$ cat src/rtl/seq_divide_pkg.sv
// Shared definitions for the iterative restoring divider: FSM state encoding
// and the helper that sizes the step counter from the quotient width.
package seq_divide_pkg;

    typedef enum logic {
        ST_IDLE = 1'b0,
        ST_CALC = 1'b1
    } state_e;

    // Counter must hold the value WIDTH_N itself, hence the +1.
    function automatic int cnt_width(input int width_n);
        return $clog2(width_n + 1);
    endfunction

endpackage

$ cat src/rtl/seq_divide_div_step.sv
// One combinational restoring-division step: shift in one dividend bit,
// trial-subtract the divisor, and emit the quotient bit.
module div_step #(
    parameter int WIDTH_D = 8
) (
    input  logic [WIDTH_D-1:0] rem_i,
    input  logic               bit_i,
    input  logic [WIDTH_D-1:0] divisor_i,
    output logic [WIDTH_D-1:0] rem_o,
    output logic               qbit_o
);

    logic [WIDTH_D:0]   trial;
    logic [WIDTH_D-1:0] diff;

    assign trial = {rem_i, bit_i};

    // The true difference is always below the divisor, so it fits in WIDTH_D
    // bits; a set trial MSB alone already guarantees trial >= divisor.
    assign diff   = trial[WIDTH_D-1:0] - divisor_i;
    assign qbit_o = trial[WIDTH_D] | (trial[WIDTH_D-1:0] >= divisor_i);
    assign rem_o  = qbit_o ? diff : trial[WIDTH_D-1:0];

endmodule

$ cat src/rtl/seq_divide.sv
// Iterative restoring divider producing one quotient bit per clock, with a
// start/busy/done handshake and an explicit divide-by-zero flag.
module seq_divide
    import seq_divide_pkg::*;
#(
    parameter int WIDTH_N = 8,
    parameter int WIDTH_D = 8
) (
    input  logic               clk,
    input  logic               rst,
    input  logic               start,
    input  logic [WIDTH_N-1:0] numerator,
    input  logic [WIDTH_D-1:0] denominator,
    output logic               busy,
    output logic               done,
    output logic [WIDTH_N-1:0] quotient,
    output logic [WIDTH_D-1:0] remain,
    output logic               div_zero
);

    localparam int CNT_W = cnt_width(WIDTH_N);

    state_e             state_q, state_d;
    logic [CNT_W-1:0]   cnt_q, cnt_d;
    logic [WIDTH_N-1:0] shift_q, shift_d;
    logic [WIDTH_D-1:0] divisor_q, divisor_d;
    logic [WIDTH_D-1:0] rem_q, rem_d;
    logic [WIDTH_N-1:0] quotient_q, quotient_d;
    logic [WIDTH_D-1:0] remain_q, remain_d;
    logic               div_zero_q, div_zero_d;
    logic               done_q, done_d;

    logic [WIDTH_D-1:0] step_rem;
    logic               step_qbit;

    div_step #(
        .WIDTH_D (WIDTH_D)
    ) u_step (
        .rem_i     (rem_q),
        .bit_i     (shift_q[WIDTH_N-1]),
        .divisor_i (divisor_q),
        .rem_o     (step_rem),
        .qbit_o    (step_qbit)
    );

    always_comb begin
        // NOTE: every next-state signal gets its hold value first, so no path
        // through this block can leave one unassigned and infer a latch.
        state_d    = state_q;
        cnt_d      = cnt_q;
        shift_d    = shift_q;
        divisor_d  = divisor_q;
        rem_d      = rem_q;
        quotient_d = quotient_q;
        remain_d   = remain_q;
        div_zero_d = div_zero_q;
        done_d     = 1'b0;

        unique case (state_q)
            ST_IDLE: begin
                if (start && (denominator != '0)) begin
                    shift_d   = numerator;
                    divisor_d = denominator;
                    rem_d     = '0;
                    cnt_d     = CNT_W'(WIDTH_N);
                    state_d   = ST_CALC;
                end else if (start) begin
                    quotient_d = '1;
                    remain_d   = '0;
                    div_zero_d = 1'b1;
                    done_d     = 1'b1;
                end
            end
            ST_CALC: begin
                shift_d = {shift_q[WIDTH_N-2:0], step_qbit};
                rem_d   = step_rem;
                cnt_d   = cnt_q - CNT_W'(1);
                if (cnt_q == CNT_W'(1)) begin
                    quotient_d = {shift_q[WIDTH_N-2:0], step_qbit};
                    remain_d   = step_rem;
                    div_zero_d = 1'b0;
                    done_d     = 1'b1;
                    state_d    = ST_IDLE;
                end
            end
            default: state_d = ST_IDLE;
        endcase
    end

    // NOTE: the operand/shift registers are reset too, so an aborted operation
    // leaves no stale partial state visible to a debugger or the next request.
    always_ff @(posedge clk) begin
        // NOTE: non-blocking assignments keep every register sampling the
        // pre-edge values, independent of statement order.
        if (rst) begin
            state_q    <= ST_IDLE;
            cnt_q      <= '0;
            shift_q    <= '0;
            divisor_q  <= '0;
            rem_q      <= '0;
            quotient_q <= '0;
            remain_q   <= '0;
            div_zero_q <= 1'b0;
            done_q     <= 1'b0;
        end else begin
            state_q    <= state_d;
            cnt_q      <= cnt_d;
            shift_q    <= shift_d;
            divisor_q  <= divisor_d;
            rem_q      <= rem_d;
            quotient_q <= quotient_d;
            remain_q   <= remain_d;
            div_zero_q <= div_zero_d;
            done_q     <= done_d;
        end
    end

    assign busy     = (state_q == ST_CALC);
    assign done     = done_q;
    assign quotient = quotient_q;
    assign remain   = remain_q;
    assign div_zero = div_zero_q;

endmodule

$ cat config.mk
export PLATFORM = ihp-sg13g2
export DESIGN_NAME = seq_divide
export DESIGN_NICKNAME = d
export VERILOG_FILES = /design/src/rtl/seq_divide_pkg.sv /design/src/rtl/seq_divide_div_step.sv /design/src/rtl/seq_divide.sv
export SDC_FILE = /design/constraint.sdc
export NUM_CORES = 1
export LEC_CHECK = 0
export ABC_AREA = 1
export ABC_CLOCK_PERIOD_IN_PS = 1350
export BUFFER_PORTS_ARGS = -buffer_cell sg13g2_buf_1
export CAP_MARGIN = 10
export CORE_MARGIN = 20
export CORE_UTILIZATION = 51
export DETAILED_ROUTE_END_ITERATION = 12
export GPL_ROUTABILITY_DRIVEN = 0
export GPL_TIMING_DRIVEN = 0
export PLACE_DENSITY = 0.73
export SYNTH_ARGS = -nofsm -noshare
export SYNTH_HDL_FRONTEND = slang
export SYNTH_SLANG_ARGS = --single-unit
$ cat constraint.sdc
create_clock -name clk -period 1.35 [get_ports clk]
set_input_delay 0.2025 -clock clk [delete_from_list [all_inputs] [get_ports clk]]
set_output_delay 0.2025 -clock clk [all_outputs]
set_load 0.01 [all_outputs]
==> flow_metrics.env, run 1 <==
export IMPL_vias_per_cell=5.14
export IMPL_drive_gt1_frac=0.0924
export IMPL_p_leak_uw=0.171
export IMPL_worstMarginPinSlew_ns=0.222
export IMPL_grt_pass1_vias=2243
export IMPL_drtIter0Drc=120
export IMPL_fmax_mhz=647
export IMPL_outcome="complete, but fails checks"
export IMPL_synth_area_top_cells="dfrbpq_1 (54%), o21ai_1 (10%), nand2_1 (5.8%)"
export IMPL_synth_seq_area_share=0.541
export IMPL_ys_warn_count=1
export IMPL_clock_path_buffers=2
export IMPL_crit_path_frequent_cell="nand2_2"
export IMPL_syn_to_final_growth_pct=28.9
export IMPL_syn_area_um2=4250
export IMPL_insertion_delay_ns=0.24
export IMPL_rsz0062_at_grt="true"
export IMPL_wl_metal3_mm=3.55
export IMPL_antenna_found_initial=0
export IMPL_grt_max_degree=9
export IMPL_drv_fanout=0
export IMPL_grt_use_total=0.0733
export IMPL_setup_worst_path_start_class="register"
export IMPL_cts_buffers=9
export IMPL_ys_top_cells_by_count="dfrbpq_1 (47), o21ai_1 (47), nand2_1 (34), nor2_1 (30)"
export IMPL_drcViolationCount=0
export IMPL_yosys_most_used_dff="dfrbpq_1"
export IMPL_synthCells=276
export IMPL_wirelength_mm=8.77
export IMPL_wl_metal2_mm=4.83
export IMPL_num_io_pins=38
export IMPL_finalHoldViolations=0
export IMPL_port_buffers=37
export IMPL_crit_type="reg2reg"
export IMPL_min_to="div_zero"
export IMPL_synth_top_area_frac=0.541
export IMPL_hold_buffers=0
export IMPL_finalMaxSlewViolations=0
export IMPL_fillCellCount=417
export IMPL_tap_cells=0
export IMPL_dr_wl_metal4_um=379
export IMPL_wire_per_inst_um=20.8
export IMPL_dp_slack_ns=-0.505
export IMPL_min_path_type="in2reg"
export IMPL_cp_end_kind="register"
export IMPL_start_util=0.539
export IMPL_rows=23
export IMPL_fin_cells=422
export IMPL_r2r_cells=19
export IMPL_rrSetupSlack_ns=-0.20
export IMPL_cts_tree="built"
export IMPL_htree_levels=3
export IMPL_fin_crit_sh=1.14
export IMPL_dieArea_um2=17200
export IMPL_core_area_um2=7890
export IMPL_cts_root_buffer="buf_4"
export IMPL_dp_hpwl_mm=6.52
export IMPL_clock_sinks=47
export IMPL_synth_top_area_cell="dfrbpq_1"
export IMPL_timing_setup_tns_ns=-3.09
export IMPL_synth_distinct_cells=21
export IMPL_period_minus_slack_ns=1.55
export IMPL_setup_viol=18
export IMPL_slew_headroom=0.912
export IMPL_nNetsFinal=436
export IMPL_dieHeight_um=131
export IMPL_rr_endpoint="remain[2]"
export IMPL_final_util=0.695
export IMPL_worst_hold_startpoint="rst"
export IMPL_slowest_stage="dfrbpq_1"
export IMPL_detail_route_antenna_nets=0
export IMPL_cp_cell_sequence="inv_2 > nor2_2 > o21ai_1 > nand2_1 > nand2_2 > nand2_2 > nand2_2 > nand2_2 > nand3_1 > nand3_1 > nand2_2 > nand2_2 > nand2_2 > nor2_2 > buf_8 > nand2_2 > o21ai_1 > nor2_1 > nor2_1"
export IMPL_cp_arrival_ns=1.66
export IMPL_fin_skew_ns=0.00664
export IMPL_antenna_cells=0
export IMPL_worst_slack_ns=-0.195
export IMPL_r2r_start="divisor_q[1]"
export IMPL_cap_violations=0
export IMPL_power_density_nw_per_um2=594
export IMPL_clk_pin_slew_ns=0.05
export IMPL_grt_pass1_wl_mm=13.9
export IMPL_slowest_delay_ns=0.19
export IMPL_path_max_fanout=7
export IMPL_synth_seq_cells=47
export IMPL_drtPass1Iterations=4
export IMPL_grt_overflow_total=0
export IMPL_crit_required_ns=1.47
export IMPL_timing_hold_ws_ns=0.170
export IMPL_die_w_um=131
export IMPL_syn_area_per_cell_um2=15.4
export IMPL_vias=2171
export IMPL_whs_path_depth=2
export IMPL_ir_worst_vdd_uv=6780
export IMPL_violations="setup timing"
export IMPL_dp_cells=372
[per-layer routing]
metal | track usage | share of wire
Metal5 | 0 | 0
Metal4 | 0.00190 | 0.043
Metal3 | 0.107 | 0.41
Metal2 | 0.196 | 0.55
[logic make-up after synthesis]
| family | Yosys count | synth area share |
|---|---|---|
| simple gates | 107 | 0.207 |
| compound gates | 73 | 0.158 |
| flops | 47 | 0.541 |
| buf+inv | 36 | 0.0512 |
| xor+xnor | 12 | 0.0410 |
| other cells | 1 | 0.00171 |
[metrics by stage]
step | total power [uW] | cell area (um^2)
after floorplan | 2380 | 4590
after global placement | 2500 | 4860
after detailed placement | 2530 | 4960
after CTS | 3260 | 5450
after global routing | 3410 | 5480
final | 3260 | 5480
[cell usage in the layout, fill, tap and decap left out]
master,synthesis,layout
xor2_1,3,3
buf_1,11,95
buf_8,0,2
nand2b_1,7,7
nand2_1,34,31
a21oi_1,24,22
nor4_2,0,1
buf_4,0,11
nor3_1,2,1
inv_2,1,2
xnor2_1,9,9
a21oi_2,0,2
nor2_2,2,4
nor2b_1,8,8
nand2_2,8,11
nand3_1,13,13
inv_1,24,24
a21o_1,1,1
nor3_2,0,1
nor4_1,2,1
tiehi,1,47
nor2_1,30,28
dfrbpq_1,47,44
dfrbpq_2,0,3
a221oi_1,1,1
o21ai_1,47,47
nand3b_1,1,1
buf_2,0,2
[layout make-up]
| cell class | count | area (um^2) | share of cell area |
|---|---|---|---|
| Buffer | 11 | 79.8 | 0.0146 |
| Clock inverter | 1 | 5.44 | 0.000993 |
| Sequential cell | 47 | 2310 | 0.421 |
| Tie cell | 47 | 341 | 0.0622 |
| Inverter | 25 | 140 | 0.0255 |
| Clock buffer | 15 | 174 | 0.0318 |
| Timing Repair Buffer | 84 | 660 | 0.120 |
| Multi-Input combinational cell | 192 | 1770 | 0.323 |
[critical path: cells and delay by family (launching register included)]
| family | cells | cell delay [ns] |
|---|---|---|
| AND/OR/NAND/NOR | 15 | 0.92 |
| buffers and inverters | 2 | 0.16 |
| AO/OA/AOI/OAI | 2 | 0.17 |
| flip-flops | 1 | 0.19 |
[worst max path at each step]
stage / startpoint / endpoint
CTS: divisor_q[1] / remain[5]
floorplan: divisor_q[0] / remain[1]
detailed placement: denominator[7] / quotient[3]
global route: divisor_q[1] / rem_q[4]
finish: divisor_q[1] / remain[2]
global placement: denominator[7] / quotient[3]
[state kept, by name, indices dropped and copies added, names as in the netlist]
signal     count
divisor_q      8
done           1
shift_q        8
cnt_q          4
remain         8
rem_q          8
quotient       8
div_zero       1
busy           1
[where the power goes]
part	switching [uW]	total, uW	internal (uW)
clock	321	618	297
sequential	44.9	2070	2020
combinational	326	572	246
[what timing repair did]
item                                    CTS  global route
setup buffers                            37             3
pin swaps                                16            13
endpoints found under the setup margin   40            37
resized for setup                        14             7
(Power assumes the default switching activity.)
==> run 2: changes to the inputs <==
--- a/config.mk
+++ b/config.mk
@@ -6,15 +6,15 @@
 export NUM_CORES = 1
 export LEC_CHECK = 0
 export ABC_AREA = 1
-export ABC_CLOCK_PERIOD_IN_PS = 1350
+export ABC_CLOCK_PERIOD_IN_PS = 1800
 export BUFFER_PORTS_ARGS = -buffer_cell sg13g2_buf_1
 export CAP_MARGIN = 10
 export CORE_MARGIN = 20
-export CORE_UTILIZATION = 51
+export CORE_UTILIZATION = 60
 export DETAILED_ROUTE_END_ITERATION = 12
 export GPL_ROUTABILITY_DRIVEN = 0
 export GPL_TIMING_DRIVEN = 0
-export PLACE_DENSITY = 0.73
+export PLACE_DENSITY = 0.82
 export SYNTH_ARGS = -nofsm -noshare
 export SYNTH_HDL_FRONTEND = slang
 export SYNTH_SLANG_ARGS = --single-unit
==> constraint.sdc (replaced) <==
create_clock -name clk -period 1.8 [get_ports clk]
set_input_delay 0.27 -clock clk [delete_from_list [all_inputs] [get_ports clk]]
set_output_delay 0.27 -clock clk [all_outputs]
set_load 0.01 [all_outputs]
==> flow_metrics.env, run 2 (same netlist as run 1, synthesis figures left out) <==
export IMPL_port_buffers=37
export IMPL_wirelength_mm=8.16
export IMPL_vias=2070
export IMPL_setup_worst_path_start_class="register"
export IMPL_worst_slack_ns=0.168
export IMPL_r2r_start="divisor_q[0]"
export IMPL_layout_common_cells="buf_1 (64), o21ai_1 (47), tiehi (47)"
export IMPL_p_leak_uw=0.115
export IMPL_critical_path_top_delay_family="simple AND/OR/NAND/NOR gates"
export IMPL_min_path_type="in2reg"
export IMPL_clock_path_buffers=2
export IMPL_wl_metal3_mm=3.46
export IMPL_dieHeight_um=124
export IMPL_final_util=0.771
export IMPL_grt_pass1_wl_mm=12.8
export IMPL_cp_num_buf_inv=2
export IMPL_wl_metal2_mm=4.20
export IMPL_clock_sinks=47
export IMPL_fmax_mhz=613
export IMPL_ir_worst_vdd_uv=4260
export IMPL_grt_use_total=0.0752
export IMPL_drcViolationCount=0
export IMPL_antenna_cells=0
export IMPL_slowest_stage="dfrbpq_2"
export IMPL_min_to="shift_q[0]"
export IMPL_final_area_um2=5140
export IMPL_power_density_nw_per_um2=448
export IMPL_cp_arrival_ns=1.74
export IMPL_r2r_cells=19
export IMPL_total_power_uw=2300
export IMPL_die_w_um=124
export IMPL_dp_hpwl_mm=6.56
export IMPL_slowest_delay_ns=0.20
export IMPL_grt_overflow_total=0
export IMPL_setup_viol=0
export IMPL_crit_path_frequent_cell="nand2_2"
export IMPL_tap_cells=0
export IMPL_cts_tree="built"
export IMPL_finalHoldViolations=0
export IMPL_grt_max_degree=9
export IMPL_cp_end_kind="register"
export IMPL_cap_violations=0
export IMPL_dr_wl_metal4_um=490
export IMPL_grt_pass1_vias=2044
export IMPL_cts_root_buffer="buf_4"
export IMPL_worstMarginPinSlew_ns=0.238
export IMPL_syn_to_final_growth_pct=20.9
export IMPL_drtPass1Iterations=4
export IMPL_antenna_found_initial=0
export IMPL_crit_required_ns=1.91
export IMPL_path_max_fanout=8
export IMPL_crit_type="reg2reg"
export IMPL_drive_gt1_frac=0.0622
export IMPL_outcome="finished, final reports clean"
export IMPL_drv_fanout=0
export IMPL_nNetsFinal=406
export IMPL_slew_headroom=0.905
export IMPL_rr_endpoint="rem_q[6]"
export IMPL_whs_path_depth=3
export IMPL_period_minus_slack_ns=1.63
export IMPL_start_util=0.638
export IMPL_vias_per_cell=5.36
export IMPL_core_area_um2=6670
export IMPL_cp_cell_sequence="inv_1 > nor2_2 > o21ai_1 > nand2_1 > nand2_2 > nand2_2 > nand2_2 > nand2_2 > nand3_1 > nand3_1 > nand2_2 > nand2_2 > nand2_2 > nor2_2 > buf_8 > nand2_1 > o21ai_1 > nor2b_1 > nor2_1"
export IMPL_num_io_pins=38
export IMPL_dp_slack_ns=-0.141
export IMPL_fin_skew_ns=0.00367
export IMPL_drtIter0Drc=101
export IMPL_finalMaxSlewViolations=0
export IMPL_insertion_delay_ns=0.23
export IMPL_dieArea_um2=15400
export IMPL_fin_crit_sh=0.907
export IMPL_clk_pin_slew_ns=0.05
export IMPL_detail_route_antenna_nets=0
export IMPL_wire_per_inst_um=21.1
export IMPL_hold_buffers=0
export IMPL_rows=21
export IMPL_final_common_cell="buf_1"
export IMPL_place_area_um2=4950
export IMPL_rrSetupSlack_ns=0.17
export IMPL_cts_buffers=9
export IMPL_htree_levels=3
export IMPL_worst_hold_startpoint="numerator[0]"
==> run 2: changes by cell type in the layout (fill, tap and decap cells not counted), sizes merged <==
cell  previous run  this run
buf            110        74
==> run 2: worst register-to-register path: cells and delay by family (launching register included) <==
family | cells | stage delay [ns]
AND/OR/NAND/NOR | 15 | 0.98
buffers and inverters | 2 | 0.16
AO/OA/AOI/OAI | 2 | 0.16
flip-flops | 1 | 0.20
==> run 2: worst max path at each step <==
stage	end	depth (start not counted)	slack [ns]	start
floorplan	remain[1]	18	0.42	divisor_q[0]
global placement	quotient[6]	10	0.006	denominator[7]
detailed placement	quotient[6]	11	-0.14	denominator[7]
CTS	rem_q[1]	19	0.01	divisor_q[0]
global route	rem_q[6]	19	-0.009	divisor_q[0]
finish	rem_q[6]	19	0.17	divisor_q[0]
==> run 2: repair_timing <==
action                                  in CTS  in global routing
setup buffers                                0                  4
resized for setup                            0                  6
endpoints found under the setup margin       0                 17
==> run 2: report_power, final <==
group	switching, uW	internal, uW
Clock	217	185
Combinational	215	133
Sequential	34.9	1520
Total	467	1840
==> run 2: final cells by class <==
type | instances | area, um^2
buffer | 11 | 79.8
clock buffer | 9 | 131
clock inverter | 1 | 5.44
fill | 319 | 1530
inverter | 25 | 138
multi-input combinational | 192 | 1730
sequential | 47 | 2300
tie | 47 | 341
timing repair buffer | 54 | 408
==> run 2: per-layer routing <==
layer	share of wire	global-route usage	up-vias
Metal1	-	-	1111
Metal2	0.52	0.203	881
Metal3	0.42	0.110	76
Metal4	0.060	0	2
Metal5	0.0011	0	-
==> run 2: through the flow <==
stage / hold WS, ns / std cells / setup TNS (ns)
floorplan: 0.270 / 322 / 0
global placement: 0.275 / 359 / 0
detailed placement: 0.278 / 372 / -1.10
CTS: 0.224 / 382 / 0
global route: 0.223 / 386 / -0.00860
finish: 0.236 / 386 / 0
==> run 3: changes to the inputs <==
--- a/config.mk
+++ b/config.mk
@@ -14,6 +14,7 @@
 export DETAILED_ROUTE_END_ITERATION = 12
 export GPL_ROUTABILITY_DRIVEN = 0
 export GPL_TIMING_DRIVEN = 0
+export MAX_ROUTING_LAYER = Metal4
 export PLACE_DENSITY = 0.82
 export SYNTH_ARGS = -nofsm -noshare
 export SYNTH_HDL_FRONTEND = slang
==> flow_metrics.env, run 3 (same netlist as run 1, synthesis figures left out) <==
export IMPL_vias_per_cell=5.34
export IMPL_wire_per_inst_um=21.3
export IMPL_worstMarginPinSlew_ns=0.244
export IMPL_nNetsFinal=406
export IMPL_port_buffers=37
export IMPL_slowest_delay_ns=0.20
export IMPL_htree_levels=3
export IMPL_wl_metal2_mm=4.31
export IMPL_ir_worst_vdd_uv=4330
export IMPL_cp_end_kind="register"
export IMPL_drive_gt1_frac=0.0622
export IMPL_multi_input_area_um2=1730
export IMPL_setup_worst_path_start_class="register"
export IMPL_insertion_delay_ns=0.23
export IMPL_start_util=0.638
export IMPL_clk_pin_slew_ns=0.05
export IMPL_grt_use_total=0.104
export IMPL_dr_wl_metal4_um=448
export IMPL_dieArea_um2=15400
export IMPL_final_common_cell="buf_1"
export IMPL_detail_route_antenna_nets=0
export IMPL_drtIter0Drc=77
export IMPL_die_w_um=124
export IMPL_num_io_pins=38
export IMPL_drv_fanout=0
export IMPL_antenna_found_initial=0
export IMPL_cts_tree="built"
export IMPL_fin_skew_ns=0.00472
export IMPL_min_path_type="in2reg"
export IMPL_hold_buffers=0
export IMPL_finalHoldViolations=0
export IMPL_dieHeight_um=124
export IMPL_grt_overflow_total=0
export IMPL_fin_crit_sh=0.911
export IMPL_power_density_nw_per_um2=448
export IMPL_clock_path_buffers=2
export IMPL_syn_to_final_growth_pct=20.9
export IMPL_fillCellCount=319
export IMPL_drcViolationCount=0
export IMPL_cap_violations=0
export IMPL_final_util=0.771
export IMPL_vias=2060
export IMPL_outcome="finished, final reports clean"
export IMPL_p_leak_uw=0.115
export IMPL_tap_cells=0
export IMPL_critical_path_top_delay_family="simple AND/OR/NAND/NOR gates"
export IMPL_dp_hpwl_mm=6.56
export IMPL_fmax_mhz=610
export IMPL_fin_cells=386
export IMPL_crit_type="reg2reg"
export IMPL_clock_sinks=47
export IMPL_crit_required_ns=1.91
export IMPL_cp_cell_sequence="inv_1 > nor2_2 > o21ai_1 > nand2_1 > nand2_2 > nand2_2 > nand2_2 > nand2_2 > nand3_1 > nand3_1 > nand2_2 > nand2_2 > nand2_2 > nor2_2 > buf_8 > nand2_1 > o21ai_1 > nor2b_1 > nor2_1"
export IMPL_drtPass1Iterations=4
export IMPL_core_area_um2=6670
export IMPL_setup_viol=0
export IMPL_antenna_cells=0
export IMPL_crit_path_frequent_cell="nand2_2"
export IMPL_dp_cells=372
export IMPL_cts_root_buffer="buf_4"
export IMPL_grt_pass1_vias=2051
export IMPL_wirelength_mm=8.21
export IMPL_cp_arrival_ns=1.74
export IMPL_finalMaxSlewViolations=0
export IMPL_wl_metal3_mm=3.45
export IMPL_rows=21
export IMPL_grt_pass1_wl_mm=12.8
export IMPL_path_max_fanout=8
export IMPL_cp_num_buf_inv=2
export IMPL_regArea_um2=2300
export IMPL_cts_buffers=9
export IMPL_slowest_stage="dfrbpq_2"
export IMPL_grt_max_degree=9
export IMPL_layout_common_cells="buf_1 (64), o21ai_1 (47), tiehi (47)"
export IMPL_slew_headroom=0.903
export IMPL_period_minus_slack_ns=1.64
[run 3: cell counts in the layout (fill, tap and decap cells not counted)]
Identical to the previous run, type by type.
[run 3: final timing paths]
check               start           to  slack [ns]  depth (start not counted)
max reg2reg  divisor_q[0]     rem_q[2]        0.16                         19
max          divisor_q[0]     rem_q[2]        0.16                         19
min reg2reg   quotient[6]  quotient[6]        0.29                          2
min          numerator[0]   shift_q[0]        0.23                          3
[run 3: through the flow]
| stage | setup slack, ns | cell area, um^2 | TNS [ns] | hold slack [ns] | total power [uW] |
|---|---|---|---|---|---|
| after floorplan | 0.421 | 4590 | 0 | 0.270 | 1790 |
| after global placement | 0.00605 | 4860 | 0 | 0.275 | 1870 |
| after detailed placement | -0.141 | 4950 | -1.10 | 0.278 | 1890 |
| after CTS | 0.0121 | 5090 | 0 | 0.224 | 2290 |
| after global routing | -0.00857 | 5140 | -0.00857 | 0.224 | 2390 |
| final | 0.161 | 5140 | 0 | 0.234 | 2300 |
[run 3: repair_timing]
| item | in CTS | in global routing |
|---|---|---|
| endpoints found under the setup margin | 0 | 17 |
| setup buffers | 0 | 4 |
| gates resized for setup | 0 | 6 |
[run 3: cell type report]
| type | instances | share of cell area |
|---|---|---|
| repair buffers | 54 | 0.0794 |
| inverters | 25 | 0.0268 |
| plain buffers | 11 | 0.0155 |
| clock buffers | 9 | 0.0254 |
| tie cells | 47 | 0.0664 |
| clock inverters | 1 | 0.00106 |
| flip-flops and latches | 47 | 0.448 |
| multi-input cells | 192 | 0.337 |
[run 3: worst min-delay path: cells and delay by family]
family	cells	cell delay [ns]
and+or+nand+nor	2	0.10
buffers and inverters	1	0.05
[run 3: where the power goes]
part | switching, uW | total, uW | internal, uW
Sequential | 34.9 | 1550 | 1520
Combinational | 215 | 348 | 133
Clock | 219 | 404 | 185
Total | 469 | 2300 | 1840
[run 3: per-layer routing]
metal | part of all wire | up-vias | GRT usage
Metal1 | - | 1111 | -
Metal3 | 0.42 | 68 | 0.112
Metal4 | 0.055 | 0 | 0
Metal2 | 0.53 | 881 | 0.199
Metal5 | 0 | - | -
